===== config.mk =====
export PLATFORM = ihp-sg13g2
export DESIGN_NAME = box_stat_acc
export DESIGN_NICKNAME = d
export VERILOG_FILES = /design/src/rtl/box_stat_acc.sv
export SDC_FILE = /design/constraint.sdc
export NUM_CORES = 1
export LEC_CHECK = 0
export BUFFER_PORTS_ARGS = -buffer_cell sg13g2_buf_2
export CORE_MARGIN = 25
export CORE_UTILIZATION = 29
export DETAILED_ROUTE_END_ITERATION = 16
export PLACE_DENSITY_LB_ADDON = 0.2
export SYNTH_ARGS = -nofsm -noshare
export SYNTH_HDL_FRONTEND = slang
export SYNTH_SLANG_ARGS = --single-unit

===== constraint.sdc =====
create_clock -name CLK -period 2.95 [get_ports CLK]
set_clock_uncertainty 0.1 [all_clocks]
set_input_delay 0.1475 -clock CLK [delete_from_list [all_inputs] [get_ports CLK]]
set_output_delay 0.1475 -clock CLK [all_outputs]
set_load 0.05 [all_outputs]

===== src/rtl/box_stat_acc.sv =====
// Per-level statistics over the grouped-box write stream: non-empty count, sum, sum of squares
// and (with BOX_STAT_MAX_EN defined) maximum mass, handed downstream over valid/ready.
module box_stat_acc #(
  parameter int BOX_IDX = 3,
  parameter int DW      = 8
) (
  input  logic                      CLK,
  input  logic                      RST,
  input  logic                      level_start,
  input  logic [BOX_IDX-1:0]        side_log,
  input  logic                      wen_in,
  input  logic [DW-1:0]             y_in,
  input  logic                      stat_ready,
  output logic                      busy,
  output logic                      stat_valid,
  output logic [2*BOX_IDX-2:0]      nz_cnt,
  output logic [DW+2*BOX_IDX-1:0]   sum,
  output logic [2*DW+2*BOX_IDX-1:0] sumsq,
  output logic [DW-1:0]             max_val,
  output logic                      err
);
  localparam int CW = 2*BOX_IDX-1;
  localparam int SW = DW+2*BOX_IDX;
  localparam int QW = 2*DW+2*BOX_IDX;
  localparam logic [BOX_IDX-1:0] SIDE_MAX = BOX_IDX'(BOX_IDX-1);

  typedef enum logic [1:0] {IDLE, ACC, HOLD} state_t;

  state_t            state, state_n;
  logic [CW-1:0]     cnt, cnt_n, tgt, tgt_n, nz_n;
  logic [SW-1:0]     sum_n;
  logic [QW-1:0]     sq_n;
  logic [2*DW-1:0]   sq;
  logic              err_n;
  logic              side_bad, start_ok, acc_wr;
  logic [BOX_IDX-1:0] side_c;

  assign side_bad = side_log > SIDE_MAX;
  assign side_c   = side_bad ? SIDE_MAX : side_log;
  // A start in HOLD is only honoured when it coincides with the handshake.
  assign start_ok = level_start && (state != HOLD || stat_ready);
  assign acc_wr   = wen_in && (state == ACC);
  assign sq       = {{DW{1'b0}}, y_in} * {{DW{1'b0}}, y_in};

  assign busy       = (state == ACC);
  assign stat_valid = (state == HOLD);

  always_comb begin
    state_n = state;
    cnt_n   = cnt;
    tgt_n   = tgt;
    nz_n    = nz_cnt;
    sum_n   = sum;
    sq_n    = sumsq;
    err_n   = err;
    if (state == HOLD && stat_ready) state_n = IDLE;
    if (start_ok) begin
      cnt_n   = '0;
      nz_n    = '0;
      sum_n   = '0;
      sq_n    = '0;
      tgt_n   = CW'(1) << {side_c, 1'b0};
      err_n   = err | side_bad;
      state_n = ACC;
    end
    if (wen_in && state != ACC) err_n = 1'b1;
    // A write coincident with a restart lands on the freshly cleared level.
    if (acc_wr) begin
      cnt_n = cnt_n + CW'(1);
      nz_n  = nz_n + CW'(y_in != '0);
      sum_n = sum_n + SW'(y_in);
      sq_n  = sq_n + QW'(sq);
      if (cnt_n == tgt_n) state_n = HOLD;
    end
  end

  always_ff @(posedge CLK or posedge RST) begin
    if (RST) begin
      state  <= IDLE;
      cnt    <= '0;
      tgt    <= '0;
      nz_cnt <= '0;
      sum    <= '0;
      sumsq  <= '0;
      err    <= 1'b0;
    end else begin
      state  <= state_n;
      cnt    <= cnt_n;
      tgt    <= tgt_n;
      nz_cnt <= nz_n;
      sum    <= sum_n;
      sumsq  <= sq_n;
      err    <= err_n;
    end
  end

`ifdef BOX_STAT_MAX_EN
  logic [DW-1:0] max_n;

  always_comb begin
    max_n = max_val;
    if (start_ok) max_n = '0;
    if (acc_wr && y_in > max_n) max_n = y_in;
  end

  always_ff @(posedge CLK or posedge RST) begin
    if (RST) max_val <= '0;
    else     max_val <= max_n;
  end
`else
  assign max_val = '0;
`endif

endmodule


After elaboration in Yosys (flattened, before gate mapping)
Index checks and enable logic that the tools add are counted.
- add/subtract/negate cells: 4
- multipliers: 1
- order comparisons: 1
- equality and inequality tests: 5
- shift-type cells: 1
- mux-type cells: 16
- bitwise operators: 1
- reductions and logical operators: 7
- operators with widths (kind ; count):
    $mux 22 ; 2
    $mux 14 ; 2
    $mux 5 ; 5
    $add 22x16->22 ; 1
    $mul 8x8->16 ; 1
    $add 14x8->14 ; 1
    $mux 2 ; 4
    $reduce_bool 8->1 ; 1
    $add 5x1->5 ; 1
    $add 5x1->5 const B ; 1
    $eq 5x5->1 ; 1
    $shl 1x4->5 const A ; 1
    $logic_and 1x1->1 ; 4
    $gt 3x2->1 const B ; 1
    $mux 3 ; 1
    $eq 2x1->1 const B ; 1
    $eq 2x2->1 const B ; 1
    $mux 1 ; 2
    $ne 2x1->1 const B ; 1
    $ne 2x2->1 const B ; 1
    $reduce_bool 2->1 ; 1
    $logic_or 1x1->1 ; 1
    $or 1x1->1 ; 1
- register bits after elaboration: 54
- input port bits: 16

Depth between registers and ports, before layout
Gate-level depths: netlist (run 1).
- depth after elaboration: 8
- gate-level depth with buffers: 19
- gate-level depth less buffers: 15

Worst setup path after synthesis (run 1)
No wires, ideal clock.
- kind: flip-flop to flip-flop
- from: register sumsq[3]
- to: register sumsq[20]
- arrival: 2.621 ns
- data required time: 2.728 ns
- setup slack: 0.108 ns
- stages on the path, launching flop included: 20
- buffers on the path: 5
- clock period less this slack: 2.842 ns
- cell sequence: dfrbpq_1 buf_4 nor2b_1 a22oi_1 buf_4 mux2_1 a221oi_1 a21o_1 buf_8 a221oi_1 buf_4 or2_1 a221oi_1 a21o_2 a21o_1 a22oi_1 buf_4 a221oi_1 nand3b_1 mux2_1
- cells in the longest elaborated chain, start to end: 3
- ends and longest elaborated chain (element ; RTL line ; RTL):
    start: declaration ; 18 ; output logic [2*DW+2*BOX_IDX-1:0] sumsq,
    start signal: assignment ; 92 ; sumsq <= sq_n;
    $mux 22 ; 57 ; if (start_ok) begin
    $add 22x16->22 ; 72 ; sq_n = sq_n + QW'(sq);
    $mux 22 ; 68 ; if (acc_wr) begin
    net sq_n[20] ; 32 ; logic [QW-1:0] sq_n;
The timed path passes the listed nets, and every way through them passes these cells.
A chain may end at the register's enable or synchronous reset.

Worst setup path in the final report (run 1)
- from: register state[0]
- to: register sumsq[17]
- cells in the longest elaborated chain, start to end: 6
- elaborated cells on any way between the ends: 8
- those cells by class: 1 x add/sub; 2 x eq/ne; 2 x mux; 3 x reduce/logical
- ends and longest elaborated chain (element ; RTL line ; RTL):
    start: declaration ; 29 ; state_t state, state_n;
    start signal: assignment ; 87 ; state <= state_n;
    $ne 2x2->1 ; 41 ; assign start_ok = level_start && (state != HOLD || stat_ready);
    $logic_or 1x1->1 ; 41 ;
    $logic_and 1x1->1 ; 41 ;
    $mux 22 ; 57 ;
    $add 22x16->22 ; 72 ;
    $mux 22 (*) ; 68 ;
    net sq_n[17] ; 32 ;
The timed path passes the listed nets; every way through them passes the cells marked *.

==> results of run 1 <==
[sequential cells by signal, indices dropped and copies added (netlist names)]
name    cells
tgt         5
nz_cnt      5
cnt         5
sumsq      22
err         1
sum        14
state       2
[stage by stage]
| stage | power [mW] | utilization [%] | worst slack [ns] | TNS (ns) |
|---|---|---|---|---|
| global route | 3.779 | 33.09 | -0.09820 | -0.3995 |
| CTS | 3.521 | 32.48 | 0.08632 | 0 |
| floorplan | 2.618 | - | 0.1076 | 0 |
| finish | 3.527 | 33.09 | 0.1065 | 0 |
| detailed placement | 3.096 | 31.91 | 0.03054 | 0 |
| global placement | 3.099 | 31.91 | -0.007601 | -0.01003 |
[final cells by class]
cell class,instances,area (sq um)
sequential,54,2649
clock buffer,9,212.3
timing repair buffer,236,1990
fill,2738,26140
tie,8,58.06
inverter,40,225.0
clock inverter,2,10.89
multi-input combinational,756,7778
[kinds of logic after synthesis]
logic type / Yosys count / share of synthesized area [%]
multiplexers: 18 / 2.839
flip-flops: 54 / 23.00
buffers and inverters: 134 / 9.528
other: 1 / 0.06310
XOR/XNOR: 97 / 12.24
AND/OR/NAND/NOR: 402 / 30.79
AO/OA/AOI/OAI: 239 / 21.54
[layer usage]
metal   track usage [%]  up-vias  share of wire [%]
Metal3            10.31      103                 45
Metal1                -     3598                  -
Metal5                0        -                  0
Metal2            15.03     3161                 53
Metal4                0        0                1.9
[power groups by stage]
stage	Combinational, mW	Sequential, mW	Clock (mW)
final	1.79	1.33	0.414
after global routing	1.98	1.35	0.452
after CTS	1.76	1.33	0.427
after detailed placement	1.75	1.34	0
after global placement	1.76	1.34	0
after floorplan	1.15	1.47	0
[worst reg2reg max path, delay by kind of cell, from the launching register on]
family	cells	stage delay (ns)
buf+inv	5	0.44
compound gates	9	1.25
flops	1	0.19
mux	2	0.32
simple gates	3	0.42
[Yosys cell counts, types with 2 or more instances]
cell type  instances
nand4_1           19
buf_1             59
and4_1             7
or2_1             14
and2_1            37
nor2b_1           13
nand3b_1           6
nor3_1            22
or3_1              5
xor2_1            26
buf_4             11
a21o_1            35
a21oi_1           68
nand2_1           94
xnor2_1           71
nor3_2             2
nor4_1             8
o21ai_1           85
nor2_1            84
a221oi_1          23
nor4_2             2
mux2_1            18
nand2b_1          23
nand2_2            3
buf_2             21
nand3_1           51
inv_1             38
dfrbpq_1          54
buf_8              2
and3_1             9
a22oi_1           26
[how the worst min path moves through the flow]
stage          cells past startpoint               end             start
6_report                           3   err$_DFFE_PP0P_       side_log[2]
3_3_place_gp                       1  tgt[3]$_DFF_PP0_  tgt[3]$_DFF_PP0_
4_1_cts                            3   err$_DFFE_PP0P_       side_log[2]
3_5_place_dp                       1  tgt[3]$_DFF_PP0_  tgt[3]$_DFF_PP0_
2_1_floorplan                      1  tgt[3]$_DFF_PP0_  tgt[3]$_DFF_PP0_
5_1_grt                            3   err$_DFFE_PP0P_       side_log[2]
[timing repair]
item	CTS	global route
gates resized for setup	0	14
setup buffers	0	22
hold buffers	0	0
endpoints found under the setup margin	0	10
==> impl_metrics.env, run 1 <==
export IMPL_p_per_area_nw_per_um2=272.9
export IMPL_cp_depth=19
export IMPL_tightestPinTransition_ns=0.3032
export IMPL_port_buffers=59
export IMPL_grt_pass1_vias=6934
export IMPL_clk_latency_ns=0.18
export IMPL_wl_per_cell_um=26.65
export IMPL_ys_seq_area_share_pct=23.00
export IMPL_rsz0062_at_grt="yes"
export IMPL_worstSetupPathType="reg -> reg"
export IMPL_core_area_sq_um=39060
export IMPL_max_slew_margin_rel_pct=87.91
export IMPL_r2r_start="state[0]$_DFF_PP0_"
export IMPL_grt_overflow=0
export IMPL_netlist_top_cells_area="dfrbpq_1 23%, xnor2_1 9.0%, o21ai_1 6.7%"
export IMPL_synth_seq_cells=54
export IMPL_die_w_um=249.2
export IMPL_taps=0
export IMPL_route_metal4_wl_um=570
export IMPL_drt_initial_drc_count=365
export IMPL_seqPwrFrac_pct=37.6
export IMPL_num_vias=6862
export IMPL_drv_fanout=0
export IMPL_cts_tree="done"
export IMPL_ys_warnings_count=1
export IMPL_power_internal_mw=2.123
export IMPL_period_minus_slack_ns=2.844
export IMPL_cts_root_buf="buf_8"
export IMPL_arrival_ns=2.81
export IMPL_endpoint_kind="flop"
export IMPL_synthCells=945
export IMPL_dp_final_hpwl_um=24210
export IMPL_run_status="finished clean"
export IMPL_final_nets=1121
export IMPL_fp_dieArea_sq_um=62080
export IMPL_max_freq_mhz=351.7
export IMPL_clk_path_buf_depth=2
export IMPL_cp_common_cell="a221oi_1"
export IMPL_drc=0
export IMPL_critPathMaxStageDelay_ns=0.22
export IMPL_synth_flop_cell="dfrbpq_1"
export IMPL_synth_top_area_cell="dfrbpq_1"
export IMPL_drv_cap=0
export IMPL_critPathRequiredTime_ns=2.91
export IMPL_area_growth_pct=12.35
export IMPL_cp_start_kind="flop"
export IMPL_initial_utilization_pct=29.45
export IMPL_instances_no_fill=1105
export IMPL_worst_r2r_path_depth=19
export IMPL_layout_commonest_cell="buf_1"
export IMPL_worstPathCellList="nand2b_2 > inv_4 > a22oi_1 > mux2_1 > a221oi_1 > a21o_1 > buf_1 > a221oi_1 > or2_1 > a221oi_1 > buf_2 > a21o_2 > a21o_1 > buf_1 > a221oi_1 > buf_2 > or3_1 > a221oi_1 > mux2_1"
export IMPL_hold_path_class="in -> reg"
export IMPL_path_buf_inv=5
export IMPL_startpoint="state[0]$_DFF_PP0_"
export IMPL_hold_viol=0
export IMPL_r2r_end="sumsq[17]$_DFF_PP0_"
export IMPL_combinationalPowerShare_pct=50.6
export IMPL_p_leak_nw=1661
export IMPL_clockPowerShare_pct=11.7
export IMPL_firstDrtPassIters=4
export IMPL_ys_types=40
export IMPL_ioPinCount=68
export IMPL_wl_metal2_um=15580
export IMPL_wl_um=29450
export IMPL_p_switching_mw=1.402
export IMPL_fin_area_sq_um=12920
export IMPL_slew_viol_final=0
export IMPL_cp_max_fo=4
export IMPL_place_area_sq_um=12460
export IMPL_rows=52
export IMPL_drive_above_1_share_pct=10.95
export IMPL_antenna_found_initial=0
export IMPL_drtAntennaViolNets=0
export IMPL_finalSetupViolCount=0
export IMPL_track_usage_pct=6.216
export IMPL_die_height_um=249.2
export IMPL_r2r_slack_ns=0.11
export IMPL_dp_cells=1072
export IMPL_fin_hold_ws_ns=0.08029
export IMPL_avgViaCountPerCell=6.210
export IMPL_cts_sinks=54
export IMPL_syn_area_sq_um=11500
export IMPL_path_clk_slew_ns=0.04
export IMPL_switching_share_pct=39.75
export IMPL_crit_path_end="sumsq[17]$_DFF_PP0_"
export IMPL_gp_congestion=0.4930
export IMPL_diodes=0
export IMPL_h_tree_depth=3
export IMPL_ir_worst_vdd_mv=4.678
export IMPL_wl_metal3_um=13300
export IMPL_cp_top_family="compound AO/OA/AOI/OAI gates"
export IMPL_final_cell_mix="144 x buf_1, 94 x nand2_1, 85 x o21ai_1"
export IMPL_fin_crit_sh_pct=96.39
export IMPL_synth_top_area_share_pct=23.00
export IMPL_cts_buffers=9
export IMPL_critical_path_slowest_cell="a221oi_1"
export IMPL_grt_first_pass_wirelength_um=45580
export IMPL_syn_avg_cell_area_sq_um=12.17
export IMPL_grt_max_degree=9
Note: power is estimated with default switching activity, not from simulation.
==> run 2: changes to the inputs <==
Settings changed: CORE_UTILIZATION 29 to 55.
==> run 2 against run 1 <==
  * Clock power decreased by 2%
  * Die area decreased by 39%
  * Clock-buffer cell count unchanged
  * Sequential power about the same
  * Critical path depth decreased by 3
  * First-iteration DRC count decreased by 6.3%
  * Critical endpoint is now sumsq[20]$_DFF_PP0_
==> impl_metrics.env, run 2 (synthesized netlist as in run 1, its figures left out) <==
export IMPL_run_status="finished clean"
export IMPL_fillers=1162
export IMPL_firstDrtPassIters=5
export IMPL_slew_viol_final=0
export IMPL_antenna_found_initial=0
export IMPL_largest_reg_flops=22
export IMPL_period_minus_slack_ns=2.818
export IMPL_ioPinCount=68
export IMPL_dp_final_hpwl_um=20260
export IMPL_cts_buffers=9
export IMPL_max_freq_mhz=354.9
export IMPL_core_area_sq_um=20140
export IMPL_fin_area_sq_um=12380
export IMPL_drt_initial_drc_count=342
export IMPL_gp_congestion=0.5042
export IMPL_ir_worst_vdd_mv=8.130
export IMPL_grt_max_degree=9
export IMPL_hold_path_class="in -> reg"
export IMPL_cts_tree="done"
export IMPL_drv_fanout=0
export IMPL_cp_start_kind="flop"
export IMPL_place_area_sq_um=12020
export IMPL_fin_crit_sh_pct=95.52
export IMPL_port_buffers=59
export IMPL_diodes=0
export IMPL_drive_above_1_share_pct=9.551
export IMPL_r2r_slack_ns=0.13
export IMPL_grt_overflow=0
export IMPL_wl_um=25080
export IMPL_top_register="sumsq"
export IMPL_avgViaCountPerCell=6.405
export IMPL_tightestPinTransition_ns=0.3264
export IMPL_cts_root_buf="buf_8"
export IMPL_drtAntennaViolNets=0
export IMPL_final_util_pct=61.45
export IMPL_track_usage_pct=8.499
export IMPL_min_path_cells=3
export IMPL_critPathRequiredTime_ns=2.91
export IMPL_clk_path_buf_depth=2
export IMPL_worst_r2r_path_depth=16
export IMPL_cp_max_fo=7
export IMPL_setup_tns_final_ns=0
export IMPL_top_regs="sumsq (22), sum (14)"
export IMPL_r2r_end="sumsq[20]$_DFF_PP0_"
export IMPL_fp_dieArea_sq_um=37880
export IMPL_arrival_ns=2.78
export IMPL_max_slew_margin_rel_pct=86.98
export IMPL_h_tree_depth=3
export IMPL_wl_per_cell_um=23.95
export IMPL_die_w_um=194.6
export IMPL_finalSetupViolCount=0
export IMPL_startpoint="state[0]$_DFF_PP0_"
export IMPL_path_clk_slew_ns=0.03
export IMPL_dp_cells=1024
export IMPL_die_height_um=194.6
export IMPL_layout_commonest_cell="buf_1"
export IMPL_rows=37
export IMPL_r2r_start="state[0]$_DFF_PP0_"
export IMPL_area_growth_pct=7.587
export IMPL_postCtsHoldBufs=0
export IMPL_grt_first_pass_wirelength_um=39690
export IMPL_drv_cap=0
export IMPL_cts_sinks=54
export IMPL_p_per_area_nw_per_um2=277.0
export IMPL_p_leak_nw=533.9
export IMPL_endpoint_kind="flop"
export IMPL_taps=0
export IMPL_grt_pass1_vias=6420
export IMPL_fin_hold_ws_ns=0.08586
export IMPL_num_vias=6706
export IMPL_hold_viol=0
export IMPL_instances_no_fill=1047
export IMPL_final_nets=1063
export IMPL_drc=0
export IMPL_clk_latency_ns=0.17
export IMPL_crit_path_end="sumsq[20]$_DFF_PP0_"
export IMPL_initial_utilization_pct=57.12
export IMPL_worstSetupPathType="reg -> reg"
export IMPL_final_cell_mix="105 x buf_1, 94 x nand2_1, 85 x o21ai_1"
[run 2: changes by cell type in the layout (fill, tap and decap cells not counted), sizes merged]
cell,delta
buf,-58
[run 2: critical path, cell delays in order, from the launching register on]
cell	delay, ns
dfrbpq_2	0.19
nand2b_2	0.11
inv_4	0.05
a22oi_1	0.18
mux2_1	0.21
a221oi_1	0.24
a21o_1	0.19
a221oi_1	0.17
or2_1	0.16
a221oi_1	0.16
a21o_2	0.18
a21o_1	0.13
a22oi_1	0.13
a221oi_1	0.15
buf_2	0.12
nand3b_1	0.08
mux2_1	0.15
[run 2: repair_timing]
| item | 4_1_cts | 5_1_grt |
|---|---|---|
| gates resized for setup | 0 | 11 |
| setup buffers | 0 | 12 |
| endpoints found under the setup margin | 0 | 8 |
[run 2: power by group]
group	total (mW)	switching (mW)	internal, mW
clock network	0.406	0.179	0.227
logic	1.71	1.06	0.650
registers	1.31	0.120	1.19
[run 2: per-layer routing]
| layer | GRT usage [%] | vias up | wire length [um] |
|---|---|---|---|
| Metal1 | - | 3475 | - |
| Metal2 | 20.70 | 3054 | 12720 |
| Metal3 | 13.96 | 177 | 11360 |
| Metal4 | 0.03431 | 0 | 1002 |
| Metal5 | 0 | - | 0 |
[run 2: worst min path at each step]
stage,start,endpoint,slack [ns]
after floorplan,tgt[3]$_DFF_PP0_,tgt[3]$_DFF_PP0_,0.16
after global placement,tgt[3]$_DFF_PP0_,tgt[3]$_DFF_PP0_,0.18
after detailed placement,tgt[3]$_DFF_PP0_,tgt[3]$_DFF_PP0_,0.18
after CTS,side_log[2],err$_DFFE_PP0P_,0.07
after global routing,side_log[2],err$_DFFE_PP0P_,0.08
final,side_log[2],err$_DFFE_PP0P_,0.09
[run 2: cell type report]
cell class | count | area (sq um) | share of cell area [%]
Multi-Input combinational cell | 756 | 7778 | 62.85
Sequential cell | 54 | 2647 | 21.39
Timing Repair Buffer | 178 | 1444 | 11.67
Inverter | 40 | 225.0 | 1.818
Clock buffer | 9 | 212.3 | 1.715
Tie cell | 8 | 58.06 | 0.4691
Clock inverter | 2 | 10.89 | 0.08796
[run 2: through the flow]
step,worst slack (ns),power [mW]
after floorplan,0.1076,2.618
after global placement,0.1545,2.985
after detailed placement,0.09580,2.996
after CTS,0.08132,3.414
after global routing,-0.02585,3.637
final,0.1323,3.428
==> run 3: changes to the inputs <==
Settings changed: CORE_ASPECT_RATIO set to 0.5.
Clock period 2.95 ns to 3.4 ns, I/O delays scaled along.
==> run 3 against run 2 <==
  * First-iteration DRC count up 30%
  * Via count down 1.6%
  * Sequential power is 13% lower
  * Wire length is 0.46% higher
  * Clock power is 12% lower
  * Sequential cell count unchanged
  * Critical path type unchanged
==> impl_metrics.env, run 3 (synthesized netlist as in run 1, its figures left out) <==
export IMPL_drv_fanout=0
export IMPL_r2r_slack_ns=0.35
export IMPL_drt_initial_drc_count=445
export IMPL_slew_viol_final=0
export IMPL_cp_depth=16
export IMPL_wl_per_cell_um=24.85
export IMPL_final_nets=1030
export IMPL_fillers=1160
export IMPL_cts_sinks=54
export IMPL_grt_overflow=0
export IMPL_critPathMaxStageDelay_ns=0.30
export IMPL_worstSetupPathType="reg -> reg"
export IMPL_top_register="sumsq"
export IMPL_combinationalPowerShare_pct=49.1
export IMPL_cts_tree="done"
export IMPL_worst_r2r_path_depth=16
export IMPL_critPathRequiredTime_ns=3.36
export IMPL_p_switching_mw=1.169
export IMPL_ioPinCount=68
export IMPL_fp_dieArea_sq_um=38750
export IMPL_fin_area_sq_um=12070
export IMPL_place_area_sq_um=11820
export IMPL_path_buf_inv=2
export IMPL_drv_cap=0
export IMPL_initial_utilization_pct=57.38
export IMPL_cts_buffers=9
export IMPL_hold_viol=0
export IMPL_power_internal_mw=1.777
export IMPL_max_freq_mhz=328.2
export IMPL_switching_share_pct=39.67
export IMPL_core_area_sq_um=20050
export IMPL_layout_commonest_cell="nand2_1"
export IMPL_ir_worst_vdd_mv=2.931
export IMPL_drtAntennaViolNets=0
export IMPL_diodes=0
export IMPL_arrival_ns=3.01
export IMPL_drc=0
export IMPL_clk_path_buf_depth=2
export IMPL_port_buffers=59
export IMPL_dp_final_hpwl_um=20460
export IMPL_register_area_sq_um=2645
export IMPL_fin_crit_sh_pct=89.61
export IMPL_top_regs="sumsq (22), sum (14)"
export IMPL_firstDrtPassIters=4
export IMPL_postCtsHoldBufs=0
export IMPL_seqPwrFrac_pct=38.8
export IMPL_r2r_end="sumsq[20]$_DFF_PP0_"
export IMPL_min_to="err$_DFFE_PP0P_"
export IMPL_cp_top_family="compound AO/OA/AOI/OAI gates"
export IMPL_track_usage_pct=8.441
export IMPL_wl_um=25200
export IMPL_run_status="finished clean"
export IMPL_die_w_um=254.5
export IMPL_max_slew_margin_rel_pct=81.12
export IMPL_r2r_start="state[0]$_DFF_PP0_"
export IMPL_drive_above_1_share_pct=8.185
export IMPL_rows=26
export IMPL_final_cell_mix="94 x nand2_1, 85 x o21ai_1, 84 x nor2_1, 84 x buf_1, 71 x xnor2_1"
export IMPL_cp_max_fo=7
export IMPL_h_tree_depth=3
export IMPL_path_clk_slew_ns=0.03
export IMPL_cp_common_cell="a221oi_1"
export IMPL_setup_tns_final_ns=0
export IMPL_area_growth_pct=4.921
export IMPL_finalSetupViolCount=0
export IMPL_gp_congestion=0.5318
export IMPL_clk_latency_ns=0.18
export IMPL_cts_root_buf="buf_8"
export IMPL_largest_reg_flops=22
export IMPL_hold_path_class="in -> reg"
export IMPL_p_leak_nw=543.4
export IMPL_grt_first_pass_wirelength_um=40460
export IMPL_cp_start_kind="flop"
export IMPL_critical_path_slowest_cell="a221oi_1"
export IMPL_avgViaCountPerCell=6.510
export IMPL_p_per_area_nw_per_um2=244.2
export IMPL_min_path_cells=3
export IMPL_num_vias=6601
export IMPL_worst_hold_startpoint="side_log[2]"
export IMPL_period_minus_slack_ns=3.047
export IMPL_taps=0
export IMPL_grt_max_degree=9
export IMPL_endpoint_kind="flop"
export IMPL_antenna_found_initial=0
export IMPL_tightestPinTransition_ns=0.4734
export IMPL_worstPathCellList="nand2b_2 > inv_4 > a22oi_1 > buf_1 > and2_1 > a221oi_1 > a21o_1 > a221oi_1 > or2_1 > a221oi_1 > a21o_2 > a21o_1 > a22oi_1 > a221oi_1 > nand3b_1 > mux2_1"
export IMPL_rsz0062_at_grt="no"
export IMPL_multi_input_area_sq_um=7755
export IMPL_grt_pass1_vias=6478
export IMPL_die_height_um=152.3
export IMPL_clockPowerShare_pct=12.1
## run 3: changes by cell type in the layout (fill, tap and decap cells not counted), sizes merged
cell,delta
buf,-33
## run 3: power groups by stage
stage	sequential (mW)	combinational (mW)	clock, mW
floorplan	1.27	0.999	0
global placement	1.15	1.40	0
detailed placement	1.15	1.43	0
CTS	1.14	1.44	0.363
global route	1.16	1.58	0.386
finish	1.14	1.45	0.357
## run 3: per-stage QoR
stage	total power, mW	hold WS (ns)	utilization, %	setup slack, ns	cells
2_1_floorplan	2.271	0.1628	-	0.5576	952
3_3_place_gp	2.552	0.1727	58.98	0.3480	1000
6_report	2.947	0.09359	60.20	0.3532	1014
3_5_place_dp	2.582	0.1751	58.98	0.1882	1000
4_1_cts	2.944	0.07366	60.09	0.3468	1011
5_1_grt	3.131	0.08076	60.20	0.09731	1014
## run 3: worst max path at each step
stage / from / end / slack [ns]
finish: state[0]$_DFF_PP0_ / sumsq[20]$_DFF_PP0_ / 0.35
global route: state[0]$_DFF_PP0_ / sumsq[20]$_DFF_PP0_ / 0.1
CTS: state[0]$_DFF_PP0_ / sumsq[20]$_DFF_PP0_ / 0.35
detailed placement: y_in[1] / sum[13]$_DFF_PP0_ / 0.19
global placement: y_in[6] / sumsq[20]$_DFF_PP0_ / 0.35
floorplan: sumsq[3]$_DFF_PP0_ / sumsq[20]$_DFF_PP0_ / 0.56
## run 3: layout make-up
cell class	instances	share of cell area (%)
sequential	54	21.92
multi-input combinational	756	64.25
inverter	40	1.864
tie	8	0.4811
clock buffer	9	1.759
timing repair buffer	145	9.636
clock inverter	2	0.09020
## run 3: worst reg2reg max path: stages, from the launching register on
cell,delay (ns)
dfrbpq_1,0.19
nand2b_2,0.16
inv_4,0.06
a22oi_1,0.16
buf_1,0.15
and2_1,0.09
a221oi_1,0.22
a21o_1,0.22
a221oi_1,0.16
or2_1,0.16
a221oi_1,0.21
a21o_2,0.18
a21o_1,0.16
a22oi_1,0.14
a221oi_1,0.30
nand3b_1,0.15
mux2_1,0.15
## run 3: routing by layer
layer / track usage, % / part of all wire, % / vias up / wire length, um
Metal2: 19.65 / 48 / 2997 / 12160
Metal3: 14.54 / 47 / 195 / 11950
Metal4: 0.08901 / 4.1 / 6 / 1043
Metal1: - / - / 3403 / -
Metal5: 0 / 0.16 / - / 41
## run 3: what timing repair did
| action | 4_1_cts | 5_1_grt |
|---|---|---|
| setup buffers | 0 | 3 |
| hold endpoints to repair | 0 | 0 |
| resized for setup | 0 | 0 |
| endpoints found under the setup margin | 0 | 1 |
